### src/rtl/lcd_responder.sv
// Panel-side model of an HD44780-class character LCD: decodes E/RS/RW/D bus cycles
// at the fall of E, holds an 80-byte DDRAM, the address counter and the busy flag.
module lcd_responder #(
  parameter int unsigned ADDRW       = 7,
  parameter int unsigned DEPTH       = 80,
  parameter int unsigned BUSY_CYCLES = 4,
  parameter int unsigned HOME_CYCLES = 32
) (
  input  logic             i_clk,
  input  logic             i_rst_n,
  input  logic             i_E,
  input  logic             i_RS,
  input  logic             i_RW,
  input  logic [7:0]       i_data,
  output logic [7:0]       o_data,
  output logic             o_busy,
  output logic             o_viol,
  output logic             o_disp_on,
  input  logic [ADDRW-1:0] i_dbg_addr,
  output logic [7:0]       o_dbg_char
);

  localparam int unsigned CNTW =
    $clog2(((HOME_CYCLES > BUSY_CYCLES) ? HOME_CYCLES : BUSY_CYCLES) + 1);
  localparam logic [ADDRW-1:0] LAST = ADDRW'(DEPTH - 1);

  typedef enum logic [1:0] {ST_IDLE, ST_BUSY, ST_CLEAR} state_t;

  state_t           state_q, state_d;
  logic [CNTW-1:0]  cnt_q, cnt_d;
  logic [ADDRW-1:0] ptr_q, ptr_d;
  logic [ADDRW-1:0] ac_q, ac_d;
  logic             id_q, id_d, s_q, s_d;
  logic             disp_q, disp_d, cur_q, cur_d, blink_q, blink_d;
  logic             dl_q, dl_d, n_q, n_d, f_q, f_d;
  logic             e_q, rs_l_q, rs_l_d, rw_l_q, rw_l_d;
  logic [7:0]       d_l_q, d_l_d;
  logic             busy_q, busy_d, viol_q, viol_d;

  logic [7:0]       mem [DEPTH];
  logic             mem_we;
  logic [ADDRW-1:0] mem_addr;
  logic [7:0]       mem_wdata;

  logic             fall, stat_rd;
  logic [ADDRW-1:0] ac_inc, ac_dec, ac_step, ac_set;
  logic             unused_mode;

  assign fall    = e_q & ~i_E;
  assign stat_rd = ~rs_l_q & rw_l_q;
  assign ac_inc  = (ac_q == LAST) ? '0 : ac_q + ADDRW'(1);
  assign ac_dec  = (ac_q == '0) ? LAST : ac_q - ADDRW'(1);
  assign ac_step = id_q ? ac_inc : ac_dec;
  assign ac_set  = ADDRW'(d_l_q[6:0]);

  // S, C, B, DL, N and F are held for completeness but never steer behaviour
  assign unused_mode = ^{s_q, cur_q, blink_q, dl_q, n_q, f_q};

  always_comb begin
    state_d   = state_q;
    cnt_d     = cnt_q;
    ptr_d     = ptr_q;
    ac_d      = ac_q;
    id_d      = id_q;
    s_d       = s_q;
    disp_d    = disp_q;
    cur_d     = cur_q;
    blink_d   = blink_q;
    dl_d      = dl_q;
    n_d       = n_q;
    f_d       = f_q;
    rs_l_d    = rs_l_q;
    rw_l_d    = rw_l_q;
    d_l_d     = d_l_q;
    viol_d    = 1'b0;
    mem_we    = 1'b0;
    mem_addr  = ac_q;
    mem_wdata = d_l_q;

    if (i_E) begin
      rs_l_d = i_RS;
      rw_l_d = i_RW;
      d_l_d  = i_data;
    end

    case (state_q)
      ST_IDLE: begin
        if (fall && !stat_rd) begin
          state_d = ST_BUSY;
          cnt_d   = CNTW'(BUSY_CYCLES);
          if (rs_l_q) begin
            mem_we = ~rw_l_q;
            ac_d   = ac_step;
          end else begin
            casez (d_l_q)
              8'b1???????: ac_d = (ac_set > LAST) ? LAST : ac_set;
              8'b01??????: ;
              8'b001?????: {dl_d, n_d, f_d} = d_l_q[4:2];
              8'b0001????: if (!d_l_q[3]) ac_d = d_l_q[2] ? ac_inc : ac_dec;
              8'b00001???: {disp_d, cur_d, blink_d} = d_l_q[2:0];
              8'b000001??: {id_d, s_d} = d_l_q[1:0];
              8'b0000001?: begin
                ac_d  = '0;
                cnt_d = CNTW'(HOME_CYCLES);
              end
              8'b00000001: begin
                ac_d    = '0;
                id_d    = 1'b1;
                ptr_d   = '0;
                state_d = ST_CLEAR;
              end
              default: ;
            endcase
          end
        end
      end
      ST_BUSY: begin
        cnt_d  = cnt_q - CNTW'(1);
        viol_d = fall & ~stat_rd;
        if (cnt_q == CNTW'(1)) state_d = ST_IDLE;
      end
      ST_CLEAR: begin
        mem_we    = 1'b1;
        mem_addr  = ptr_q;
        mem_wdata = 8'h20;
        ptr_d     = ptr_q + ADDRW'(1);
        viol_d    = fall & ~stat_rd;
        if (ptr_q == LAST) state_d = ST_IDLE;
      end
      default: state_d = ST_IDLE;
    endcase

    busy_d = (state_d != ST_IDLE);
  end

  always_ff @(posedge i_clk or negedge i_rst_n) begin
    if (!i_rst_n) begin
      state_q <= ST_IDLE;
      cnt_q   <= '0;
      ptr_q   <= '0;
      ac_q    <= '0;
      id_q    <= 1'b1;
      s_q     <= 1'b0;
      disp_q  <= 1'b0;
      cur_q   <= 1'b0;
      blink_q <= 1'b0;
      dl_q    <= 1'b0;
      n_q     <= 1'b0;
      f_q     <= 1'b0;
      e_q     <= 1'b0;
      rs_l_q  <= 1'b0;
      rw_l_q  <= 1'b0;
      d_l_q   <= 8'h00;
      busy_q  <= 1'b0;
      viol_q  <= 1'b0;
    end else begin
      state_q <= state_d;
      cnt_q   <= cnt_d;
      ptr_q   <= ptr_d;
      ac_q    <= ac_d;
      id_q    <= id_d;
      s_q     <= s_d;
      disp_q  <= disp_d;
      cur_q   <= cur_d;
      blink_q <= blink_d;
      dl_q    <= dl_d;
      n_q     <= n_d;
      f_q     <= f_d;
      e_q     <= i_E;
      rs_l_q  <= rs_l_d;
      rw_l_q  <= rw_l_d;
      d_l_q   <= d_l_d;
      busy_q  <= busy_d;
      viol_q  <= viol_d;
    end
  end

  // DDRAM contents survive reset
  always_ff @(posedge i_clk) begin
    if (mem_we) mem[mem_addr] <= mem_wdata;
  end

  always_comb begin
    o_data = 8'h00;
    if (i_E && i_RW) o_data = i_RS ? mem[ac_q] : 8'({busy_q, ac_q});
  end

  assign o_dbg_char = (i_dbg_addr <= LAST) ? mem[i_dbg_addr] : 8'h00;
  assign o_busy     = busy_q;
  assign o_viol     = viol_q;
  assign o_disp_on  = disp_q;

endmodule

### config.mk
export PLATFORM = ihp-sg13g2
export DESIGN_NAME = lcd_responder
export DESIGN_NICKNAME = d
export VERILOG_FILES = /design/src/rtl/lcd_responder.sv
export SDC_FILE = /design/constraint.sdc
export NUM_CORES = 1
export LEC_CHECK = 0
export BUFFER_PORTS_ARGS = -buffer_cell sg13g2_buf_2
export CAP_MARGIN = 20
export CORE_UTILIZATION = 50
export DETAILED_ROUTE_END_ITERATION = 7
export HOLD_SLACK_MARGIN = 0.06
export PLACE_DENSITY = 0.68
export SYNTH_ARGS = -nofsm -noshare
export SYNTH_HDL_FRONTEND = slang
export SYNTH_SLANG_ARGS = --single-unit
### constraint.sdc
create_clock -name i_clk -period 3.1 [get_ports i_clk]
set_input_delay 0.31 -clock i_clk [delete_from_list [all_inputs] [get_ports i_clk]]
set_output_delay 0.31 -clock i_clk [all_outputs]
set_load 0.005 [all_outputs]
; Yosys cells after proc, flatten, opt, wreduce, memory -nomap -nowiden
; Memories as Yosys holds them, arrays and structs flattened.
; Cells that the tools add are included.
[totals]
ramBits = 640
mem_bits_ro = 0
mem_count = 1
latchBits = 0
elab_cells = 91
out_inout_bits = 19
regBits = 37
in_bits = 20
[memory_table]
columns = memory, depth, word_bits, rd, rd_ports_with_merged_regs, write_ports, line
row1 = mem, 80, 8, 2, 0, 1, 40  ; logic [7:0] mem [DEPTH];
[classes]
n_eq_ne = 14
n_div = 0
multipliers = 0
shift = 0
bitwise_logic = 7
n_mux = 34
reduce_logical = 17
n_addsub = 4
magnitude_cmp = 2
[op_table]
columns = op, n
row1 = $mux 7, 11
row2 = $mux 8, 4
row3 = $pmux 7 s3, 1
row4 = $mux 6, 3
row5 = $reduce_and 4->1, 4
row6 = $add 7x1->7 const B, 2
row7 = $eq 7x7->1 const B, 2
row8 = $pmux 7 s2, 1
row9 = $eq 6x1->1 const B, 2
row10 = $pmux 6 s2, 1
row11 = $mux 2, 5
row12 = $eq 8x1->1 const B, 1
row13 = $reduce_bool 2->1, 4
row14 = $eq 7x1->1 const B, 1
row15 = $gt 7x7->1 const B, 1
row16 = $le 7x7->1 const B, 1
row17 = $logic_not 7->1, 1
row18 = $sub 7x1->7 const B, 1
row19 = $ne 2x2->1 const B, 3
row20 = $pmux 2 s3, 1
row21 = $sub 6x1->6 const B, 1
row22 = $eq 5x1->1 const B, 1
row23 = $mux 1, 5
row24 = $eq 4x1->1 const B, 1
row25 = 12 further kinds, 20

; Longest topological paths before layout
; Gate-level depths: netlist of the first run.
[depth]
word_depth = 8
mapped_depth = 11
ltp_nobuf = 6

; Worst setup path after synthesis of the first run
; Ideal clock, no wire load.
[synth_timing]
kind = input to output
start = in i_dbg_addr[2]
end = out o_dbg_char[3]
t_required_ns = 2.790
arrival_time_ns = 1.366
cell_stages = 7
path_buffers = 3
path_slack_ns = 1.424
cell_sequence = buf_2 buf_4 buf_4 mux4_1 mux4_1 o21ai_1 nand3_1
[synth_via]
elab_chain_len = 2
elab_cells_between_ends = 3
classes_between = order compare: 1 / mux: 1 / memory: 1
[synth_lines]
columns = item, line
row1 = from (decl), 19  ; input logic [ADDRW-1:0] i_dbg_addr,
row2 = $mem_v2 80x8 / $le 7x7->1 (equally long branches), --
row3 = $mux 8 (*), 188  ; assign o_dbg_char = (i_dbg_addr <= LAST) ? mem[i_dbg_addr] : 8'h00;
row4 = to (decl), 20  ; output logic [7:0] o_dbg_char
; Mark *: on every way between the ends. The rest lies on a longest branch, timed or not.

; Final worst setup path of the first run
[layout_timing]
start = reg ac_q[3]
end = out o_data[0]
[layout_via]
elab_chain_len = 3
[layout_lines]
columns = item, line
row1 = from (decl), 32  ; logic [ADDRW-1:0] ac_q, ac_d;
row2 = from (signal assigned), 141  ; ac_q <= '0;
row3 = from (signal assigned), 160  ; ac_q <= ac_d;
row4 = $mem_v2 80x8, --
row5 = $mux 8 (2 in a row), 185  ; if (i_E && i_RW) o_data = i_RS ? mem[ac_q] : 8'({busy_q, ac_q});
row6 = to (decl), 15  ; output logic [7:0] o_data,
; No other way between the ends.

==> results.cfg, run 1 <==
[status]
status = finished, violations left
violations = fanout limit

[worst_setup_path]
cp_max_fo = 8
worstReg2RegEnd = mem[28][1]
worstRegToRegCells = 7
cp.required_ns = 2.79
r2r-start = ac_q[3]
crit_path_start_kind = flip-flop
endpoint_kind = primary output
crit_arrival_ns = 2.65
crit_type = reg2out
r2r_setup_slack_ns = 0.37

[layout]
drive_gt1_frac = 0.09023
nets = 3645
area_growth_pct = 11.14
postLayoutCellArea_sq_mm = 0.07854

[drt]
first_pass_iters = 4
ant_nets = 0
vias = 26171
post_drt_wl_per_cell_um = 46.38
highest_layer = Metal5
drc_errors = 0
wl_metal4_mm = 8.654
wl_metal2_mm = 79.99
drt_iter0_drc = 1936
wl_metal3_mm = 79.17
routed_wl_mm = 168.7
viasPerCell = 7.196

[cts]
htree_levels = 4
cts_tree = built
cts.clk_slew.worst_paths_ns = 0.03
numCtsBuffers = 102
root_buffer = buf_16
clock_sinks = 677
cts_buffer_depth = 3
clk-insertion-delay-late_ns = 0.35

[yosys]
ys_seq_area_frac = 0.4694
syn_area_sq_mm = 0.07066
synth_top_area_cell = dfrbpq_1
ys_seq_elements = 677
synth_flop_cell = dfrbpq_1
synth_area_leaders = dfrbpq_1 47%, mux2_1 19%, mux4_1 17%
yosysUniqueCellTypes = 40
yosys_warnings = 1
yosysTopAreaCellShare = 0.4694
syn_area_per_cell_sq_um = 24.67
synth_cells = 2864

[power]
peakVddDrop_mv = 6.031
power.leakage_uw = 4.404
pwr_density_cell_mw_per_mm2 = 336.1
p_total_uw = 26400

[global_route]
globalRouteOverflowTotal = 0
track_usage = 0.1265
grt_pass1_wl_mm = 238.8
antenna_found_initial = 0
grt_max_degree = 17
first_global_vias = 26906

[floorplan]
core_area_sq_mm = 0.1405
num_rows = 99
ioPinCount = 39
die_area_sq_mm = 0.1689
taps = 0
die_h_um = 410.9
dieWidth_um = 410.9
start_util = 0.5030

[sta]
drv_slew = 0
drv_fanout = 2
tns_ns = 0
max_freq_mhz = 337.8
clock_skew_ns = 0.01113
worst_pin_slew_ns = 1.025
max_slew_margin = 0.5914
rsz0062_at_grt = false
finalHoldViolations = 0
finalSetupViolations = 0
post-route-period-util = 0.9550
fin_crit_ns = 2.960

[placement]
gp_congestion = 0.5358
io_buffers = 38
hpwl_mm = 128.6
dpl_cell_area_sq_mm = 0.07334

[worst_hold_path]
min_to = d_l_q[3]
hold_class = in2reg
min_from = i_data[3]
hold_depth = 3

[run]
cap_viol_max_count = 0
## cells in the final DEF, fill, tap and decap left out, drive strengths merged
cell,Yosys,layout
inv,26,26
buf,366,497
nand3b,4,4
nor2,65,65
a22oi,48,48
a221oi,27,27
nand3,37,37
and2,36,36
dfrbpq,677,677
or3,4,4
or2,16,16
mux4,311,311
a21o,7,7
o21ai,112,112
tiehi,1,640
antennanp,0,2
nand2,153,153
and4,5,5
nor3,32,32
nor4,21,21
nand4,19,19
and3,6,6
a21oi,69,69
nand2b,65,65
dlygate4sd3,0,1
or4,2,2
xnor2,5,5
nor2b,28,28
mux2,722,722
## flip-flops by register name (all words and copies together), names as in the netlist
signal,cells
ac_q,7
cnt_q,6
d_l_q,8
e_q,1
id_q,1
mem,640
o_busy,1
o_disp_on,1
o_viol,1
ptr_q,7
rs_l_q,1
rw_l_q,1
state_q,2
## worst max-delay path, cell delays in order, from the launching register on
cell and delay, ns:
dfrbpq_1 0.35, buf_1 0.17, inv_2 0.15, nor2_1 0.44, nand3_1 0.38, and3_1 0.16
and4_1 0.16, a221oi_1 0.31, buf_2 0.17
## final cells by class
type | count | area [sq um]
sequential | 677 | 33170
fill | 6914 | 61930
timing repair buffer | 384 | 3083
tie | 640 | 4645
antenna | 2 | 10.89
inverter | 26 | 148.8
multi-input combinational | 1794 | 32330
clock buffer | 114 | 5149
## power breakdown
group          internal, uW  switching, uW  total, uW
sequential            12300            252      12500
combinational          2890           2950       5840
clock                  5310           2720       8040
total                 20500           5930      26400
## kinds of logic (layout without fill, tap and decap cells)
kind of cell              count (synthesis)  count (layout)  synth area share
muxes                                  1033            1033            0.3531
DFF                                     677             677            0.4694
and+or+nand+nor                         493             493           0.06553
buffers and inverters                   392             524           0.07313
AOI/OAI and AO/OA                       263             263           0.03772
xor gates and xnor gates                  5               5          0.001027
other                                     1             642         0.0001027
## layer usage
layer | track usage | up-vias
Metal3 | 0.2138 | 995
Metal5 | 0.001239 | -
Metal4 | 0.009362 | 58
Metal1 | - | 12400
Metal2 | 0.2888 | 12718
## cell usage after synthesis, types with 19 or more instances
cell type and n:
buf_1 75, nand4_1 19, a221oi_1 27, nor3_1 29, inv_1 24, dfrbpq_1 677, nor4_1 19, a21oi_1 65
buf_2 98, buf_8 83, nand3_1 37, mux2_1 721, nor2b_1 21, mux4_1 311, nand2b_1 65, and2_1 36
o21ai_1 112, nor2_1 56, nand2_2 80, a22oi_1 48, buf_4 109, nand2_1 73
## what timing repair did
item	CTS	global route
gates cloned	0	0
setup buffers	0	0
hold buffers	0	1
hold endpoints to repair	0	1
resized for setup	2	6
endpoints found under the setup margin	2	7
pin swaps	1	2
## per-stage QoR
step	hold slack, ns	util	setup WS, ns	std cells
finish	0.1370	0.5591	0.1395	3637
detailed placement	0.2988	0.5221	0.2166	3520
global placement	0.2900	0.5221	0.2355	3520
floorplan	0.2721	-	1.424	3503
global route	0.07029	0.5590	0.05406	3635
CTS	0.06458	0.5588	0.01140	3634
## how the worst max path moves through the flow
stage	slack, ns	startpoint	endpoint	depth (start not counted)
after floorplan	1.42	i_dbg_addr[2]	o_dbg_char[3]	7
after global placement	0.24	ac_q[2]	o_data[2]	10
after detailed placement	0.22	ac_q[2]	o_data[2]	10
after CTS	0.01	ac_q[2]	o_data[2]	11
after global routing	0.05	ac_q[2]	o_data[2]	11
final	0.14	ac_q[3]	o_data[0]	8
No activity file was read; power rests on OpenSTA's default activity.
==> run 2, diff against run 1 <==
--- a/config.mk
+++ b/config.mk
@@ -7,6 +7,7 @@
 export LEC_CHECK = 0
 export BUFFER_PORTS_ARGS = -buffer_cell sg13g2_buf_2
 export CAP_MARGIN = 20
+export CORE_MARGIN = 30
 export CORE_UTILIZATION = 50
 export DETAILED_ROUTE_END_ITERATION = 7
 export HOLD_SLACK_MARGIN = 0.06
==> constraint.sdc (replaced) <==
create_clock -name i_clk -period 2.8 [get_ports i_clk]
set_input_delay 0.28 -clock i_clk [delete_from_list [all_inputs] [get_ports i_clk]]
set_output_delay 0.28 -clock i_clk [all_outputs]
set_load 0.05 [all_outputs]
==> run 2 against run 1 <==
Net effect:
- the run still ends with fanout limit unresolved
- final cell count is 0.99% higher
- non-clock buffer count grew 38
- global-route usage is 1.4 points lower
- routed wire length down 0.26%
- via count up 0.94%
- first-iteration DRC count increased by 4.2%
- cell area increased by 0.84%
- clock-buffer cell count unchanged
- sequential power up 10%
- critical path depth grew 2
- setup slack improved by 0.0074 ns
- largest power group unchanged
==> results.cfg, run 2 (synthesized netlist as in run 1, its figures left out) <==
[floorplan]
taps = 0
die_area_sq_mm = 0.1900
num_rows = 99
die_h_um = 435.9
dieWidth_um = 435.9
start_util = 0.5030
core_area_sq_mm = 0.1405
ioPinCount = 39

[cts]
cts_setup_buffers = 0
clock_sinks = 677
root_buffer = buf_16
htree_levels = 4
clk-insertion-delay-late_ns = 0.36
cts_buffer_depth = 3
cts_tree = built
cts.clk_slew.worst_paths_ns = 0.03
numCtsBuffers = 102

[worst_setup_path]
crit_path_start_kind = flip-flop
cp_slowest_cell = dfrbpq_1
crit_top_cell = buf_2
crit_type = reg2out
cp.required_ns = 2.52
crit_arrival_ns = 2.37
r2r_setup_slack_ns = 0.49
critical-path-max-stage-delay_ns = 0.26
endpoint_kind = primary output
cp_cell_sequence = buf_2 > buf_2 > buf_4 > mux4_1 > mux2_1 > a22oi_1 > and4_1 > nor4_1 > buf_1 > buf_2
cp_max_fo = 8

[sta]
worst_slack_ns = 0.1469
rsz0062_at_grt = true
max_slew_margin = 0.6471
clock_skew_ns = 0.02056
max_freq_mhz = 376.9
drv_fanout = 1
post-route-period-util = 0.9475
fin_crit_ns = 2.653
finalSetupViolations = 0
finalHoldViolations = 0
worst_pin_slew_ns = 0.8849
drv_slew = 0
holdWs_ns = 0.3101

[drt]
post_drt_wl_per_cell_um = 45.80
viasPerCell = 7.192
routed_wl_mm = 168.2
first_pass_iters = 5
drt_iter0_drc = 2017
vias = 26416
ant_nets = 0
drc_errors = 0

[layout]
fill_cells = 6878
final_common_cell = mux2_1
nets = 3683
largest_reg_flops = 640
utilization = 0.5638
drive_gt1_frac = 0.1040
final_cell_mix = 721 x mux2_1, 676 x dfrbpq_1, 640 x tiehi
area_growth_pct = 12.08
diodes = 0
largest_registers = mem (640), d_l_q (8)
largest_register = mem

[global_route]
grt_pass1_wl_mm = 239.2
antenna_found_initial = 0
grt_max_degree = 17
track_usage = 0.1130
first_global_vias = 27244
globalRouteOverflowTotal = 0

[status]
status = finished, violations left
violations = fanout limit

[power]
pwr_density_cell_mw_per_mm2 = 369.8
p_total_uw = 29290
power.leakage_uw = 4.376
peakVddDrop_mv = 7.344

[placement]
place_ws_ns = 0.2736
hpwl_mm = 129.3
gp_congestion = 0.5527
io_buffers = 38

[worst_hold_path]
hold_class = in2reg

[run]
cap_viol_max_count = 0
==> run 2: changes by cell type in the layout (fill, tap and decap cells not counted) <==
| cell | previous run | this run |
|---|---|---|
| nor4_1 | 18 | 19 |
| nor2b_1 | 21 | 20 |
| dlygate4sd3_1 | 1 | 10 |
| a21oi_2 | 4 | 5 |
| nor4_2 | 3 | 2 |
| a21oi_1 | 65 | 64 |
| buf_2 | 91 | 119 |
| buf_4 | 10 | 26 |
| antennanp | 2 | 0 |
| nor2b_2 | 7 | 8 |
| buf_1 | 279 | 255 |
| buf_8 | 4 | 13 |
==> run 2: per-layer routing <==
| metal | vias up | routed length, um | GRT usage |
|---|---|---|---|
| Metal5 | - | 1161 | 0.002125 |
| Metal2 | 12788 | 80200 | 0.2603 |
| Metal1 | 12480 | - | - |
| Metal4 | 49 | 10730 | 0.01216 |
| Metal3 | 1099 | 76150 | 0.1849 |
==> run 2: timing repair <==
| action | 4_1_cts | 5_1_grt |
|---|---|---|
| endpoints found under the hold margin | 13 | 0 |
| gates resized for setup | 3 | 30 |
| pin swaps | 1 | 4 |
| hold buffers | 10 | 0 |
| setup endpoints to repair | 5 | 8 |
==> run 2: cell type report <==
cell class              instances  area, sq um  area share
flip-flops and latches        677        33170      0.4188
tie cells                     640         4645     0.05865
inverters                      26        148.8    0.001879
multi-input cells            1794        32330      0.4082
repair buffers                422         3754     0.04740
clock buffers                 114         5149     0.06502
==> run 2: where the power goes <==
part	total, uW	switching, uW	internal [uW]
combinational	6550	3250	3300
clock	8900	3020	5880
sequential	13800	255	13600
==> run 2: worst paths after layout <==
kind / start / endpoint / cells past startpoint
worst max-delay path: ac_q[1] / o_data[1] / 10
worst min-delay path: i_RW / rw_l_q / 3
worst max register to register: ac_q[1] / mem[1][6] / 9
worst min register to register: cnt_q[4] / cnt_q[4] / 1
max in group asynchronous: i_rst_n / ptr_q[4] / 4
min in group asynchronous: i_rst_n / d_l_q[0] / 2
==> run 2: through the flow <==
stage / TNS (ns) / std cells / area [sq um]
2_1_floorplan: 0 / 3503 / 75300
3_3_place_gp: 0 / 3549 / 73780
3_5_place_dp: 0 / 3549 / 73780
4_1_cts: 0 / 3673 / 79100
5_1_grt: -0.001085 / 3673 / 79190
6_report: 0 / 3673 / 79190
==> run 2: critical path: cells and delay by family, from the launching register on <==
family	cells	cell delay, ns
multiplexers	2	0.37
buffers and inverters	5	0.86
flip-flops	1	0.26
AND/OR/NAND/NOR	2	0.33
AO/OA/AOI/OAI	1	0.19
==> run 3, diff against run 2 <==
--- a/config.mk
+++ b/config.mk
@@ -5,7 +5,7 @@
 export SDC_FILE = /design/constraint.sdc
 export NUM_CORES = 1
 export LEC_CHECK = 0
-export BUFFER_PORTS_ARGS = -buffer_cell sg13g2_buf_2
+export BUFFER_PORTS_ARGS = -buffer_cell sg13g2_buf_1
 export CAP_MARGIN = 20
 export CORE_MARGIN = 30
 export CORE_UTILIZATION = 50
==> run 3 against run 2 <==
Net effect:
- the flow still finishes with violations (fanout limit)
- critical endpoint is now o_data[4]
- combinational power rose by 3.2%
- core utilization rose by 0.28 points
- non-clock buffer count is 9 higher
- register-to-register slack got worse by 0.02 ns
==> results.cfg, run 3 (synthesized netlist as in run 1, its figures left out) <==
[status]
status = finished, violations left
violations = fanout limit

[floorplan]
start_util = 0.5030
ioPinCount = 39
die_area_sq_mm = 0.1900
taps = 0
core_area_sq_mm = 0.1405
num_rows = 99
die_h_um = 435.9
dieWidth_um = 435.9

[worst_setup_path]
cp.required_ns = 2.52
cp_max_fo = 8
r2r-start = ac_q[2]
crit_start = ac_q[2]
cp_slowest_cell = nand3_1
crit_path_start_kind = flip-flop
crit_arrival_ns = 2.41
crit_top_cell = buf_8
cp_cell_sequence = buf_8 > buf_8 > buf_2 > buf_2 > mux4_1 > mux4_1 > nand3_1 > nand3_1 > buf_8
crit_type = reg2out
critical-path-max-stage-delay_ns = 0.30
endpoint_kind = primary output

[sta]
fin_crit_ns = 2.691
clock_skew_ns = 0.01067
tns_ns = 0
drv_fanout = 1
drv_slew = 0
finalHoldViolations = 0
post-route-period-util = 0.9612
rsz0062_at_grt = false
finalSetupViolations = 0
max_freq_mhz = 371.6
worst_pin_slew_ns = 0.7941
max_slew_margin = 0.6833
worst_slack_ns = 0.1087

[global_route]
first_global_vias = 27126
use_metal4 = 0.009152
grt_use_metal2 = 0.2688
antenna_found_initial = 0
globalRouteOverflowTotal = 0
grt_pass1_wl_mm = 241.3
metal3_usage = 0.1857
track_usage = 0.1143
busiest_layer = Metal2
grt_max_degree = 17

[cts]
cts_setup_buffers = 0
cts_buffer_depth = 3
numCtsBuffers = 102
cts.clk_slew.worst_paths_ns = 0.03
root_buffer = buf_16
htree_levels = 4
clk-insertion-delay-late_ns = 0.36
clock_sinks = 677
cts_tree = built

[drt]
routed_wl_mm = 171.0
vias = 26753
drt_iter0_drc = 1733
drc_errors = 0
wl_metal3_mm = 76.65
post_drt_wl_per_cell_um = 46.45
ant_nets = 0
wl_metal4_mm = 10.36
first_pass_iters = 4
wl_metal2_mm = 82.97
viasPerCell = 7.266

[power]
power.leakage_uw = 4.366
peakVddDrop_mv = 6.700
pwr_density_cell_mw_per_mm2 = 371.3
p_total_uw = 29550

[layout]
largest_registers = mem (640), d_l_q (8)
largest_reg_flops = 640
diodes = 0
drive_gt1_frac = 0.1024
final_cell_mix = 721 x mux2_1, 674 x dfrbpq_1, 640 x tiehi
nets = 3692
final_common_cell = mux2_1
area_growth_pct = 12.63
largest_register = mem

[placement]
place_ws_ns = 0.1851
gp_congestion = 0.5413
io_buffers = 38
hpwl_mm = 129.4

[run]
cap_viol_max_count = 0

[worst_hold_path]
min_from = i_E
hold_class = in2reg
[run 3: power by group]
part | switching (uW) | total (uW) | internal (uW)
logic | 3370 | 6760 | 3390
clock network | 3060 | 8950 | 5880
registers | 258 | 13800 | 13600
[run 3: path summary, 6_finish.rpt]
check | endpoint | slack (ns) | cells after the start
max | o_data[4] | 0.11 | 9
max in group asynchronous | ac_q[5] | 1.53 | 5
min in group asynchronous | d_l_q[0] | 0.47 | 2
max reg2reg | mem[4][3] | 0.47 | 6
min | e_q | 0.13 | 1
min reg2reg | cnt_q[5] | 0.31 | 2
[run 3: through the flow]
step	hold slack [ns]	cells	utilization	cell area, sq um
after floorplan	0.2721	3503	-	75300
after global placement	0.2906	3561	0.5283	74210
after global routing	0.06203	3682	0.5666	79590
final	0.1294	3682	0.5666	79590
after detailed placement	0.2974	3561	0.5283	74210
after CTS	0.06400	3681	0.5660	79500
[run 3: critical path, delay by kind of cell, from the launching register on]
| family | cells | cell delay, ns |
|---|---|---|
| buf+inv | 5 | 0.77 |
| flops | 1 | 0.28 |
| mux | 2 | 0.55 |
| simple gates | 2 | 0.43 |
[run 3: metal layers]
metal   part of all wire  up-vias
Metal4             0.061       54
Metal5            0.0060        -
Metal3              0.45     1135
Metal1                 -    12509
Metal2              0.49    13055
[run 3: final cells by class]
class / instances / area [sq um]
Sequential cell: 677 / 33170
Multi-Input combinational cell: 1794 / 32350
Tie cell: 640 / 4645
Clock buffer: 114 / 5149
Fill cell: 6844 / 60880
Timing Repair Buffer: 431 / 4122
Inverter: 26 / 152.4
[run 3: repair_timing]
item / CTS / global route
pin swaps: 1 / 3
hold buffers: 6 / 1
resized for setup: 13 / 25
endpoints found under the hold margin: 6 / 1
endpoints found under the setup margin: 7 / 6
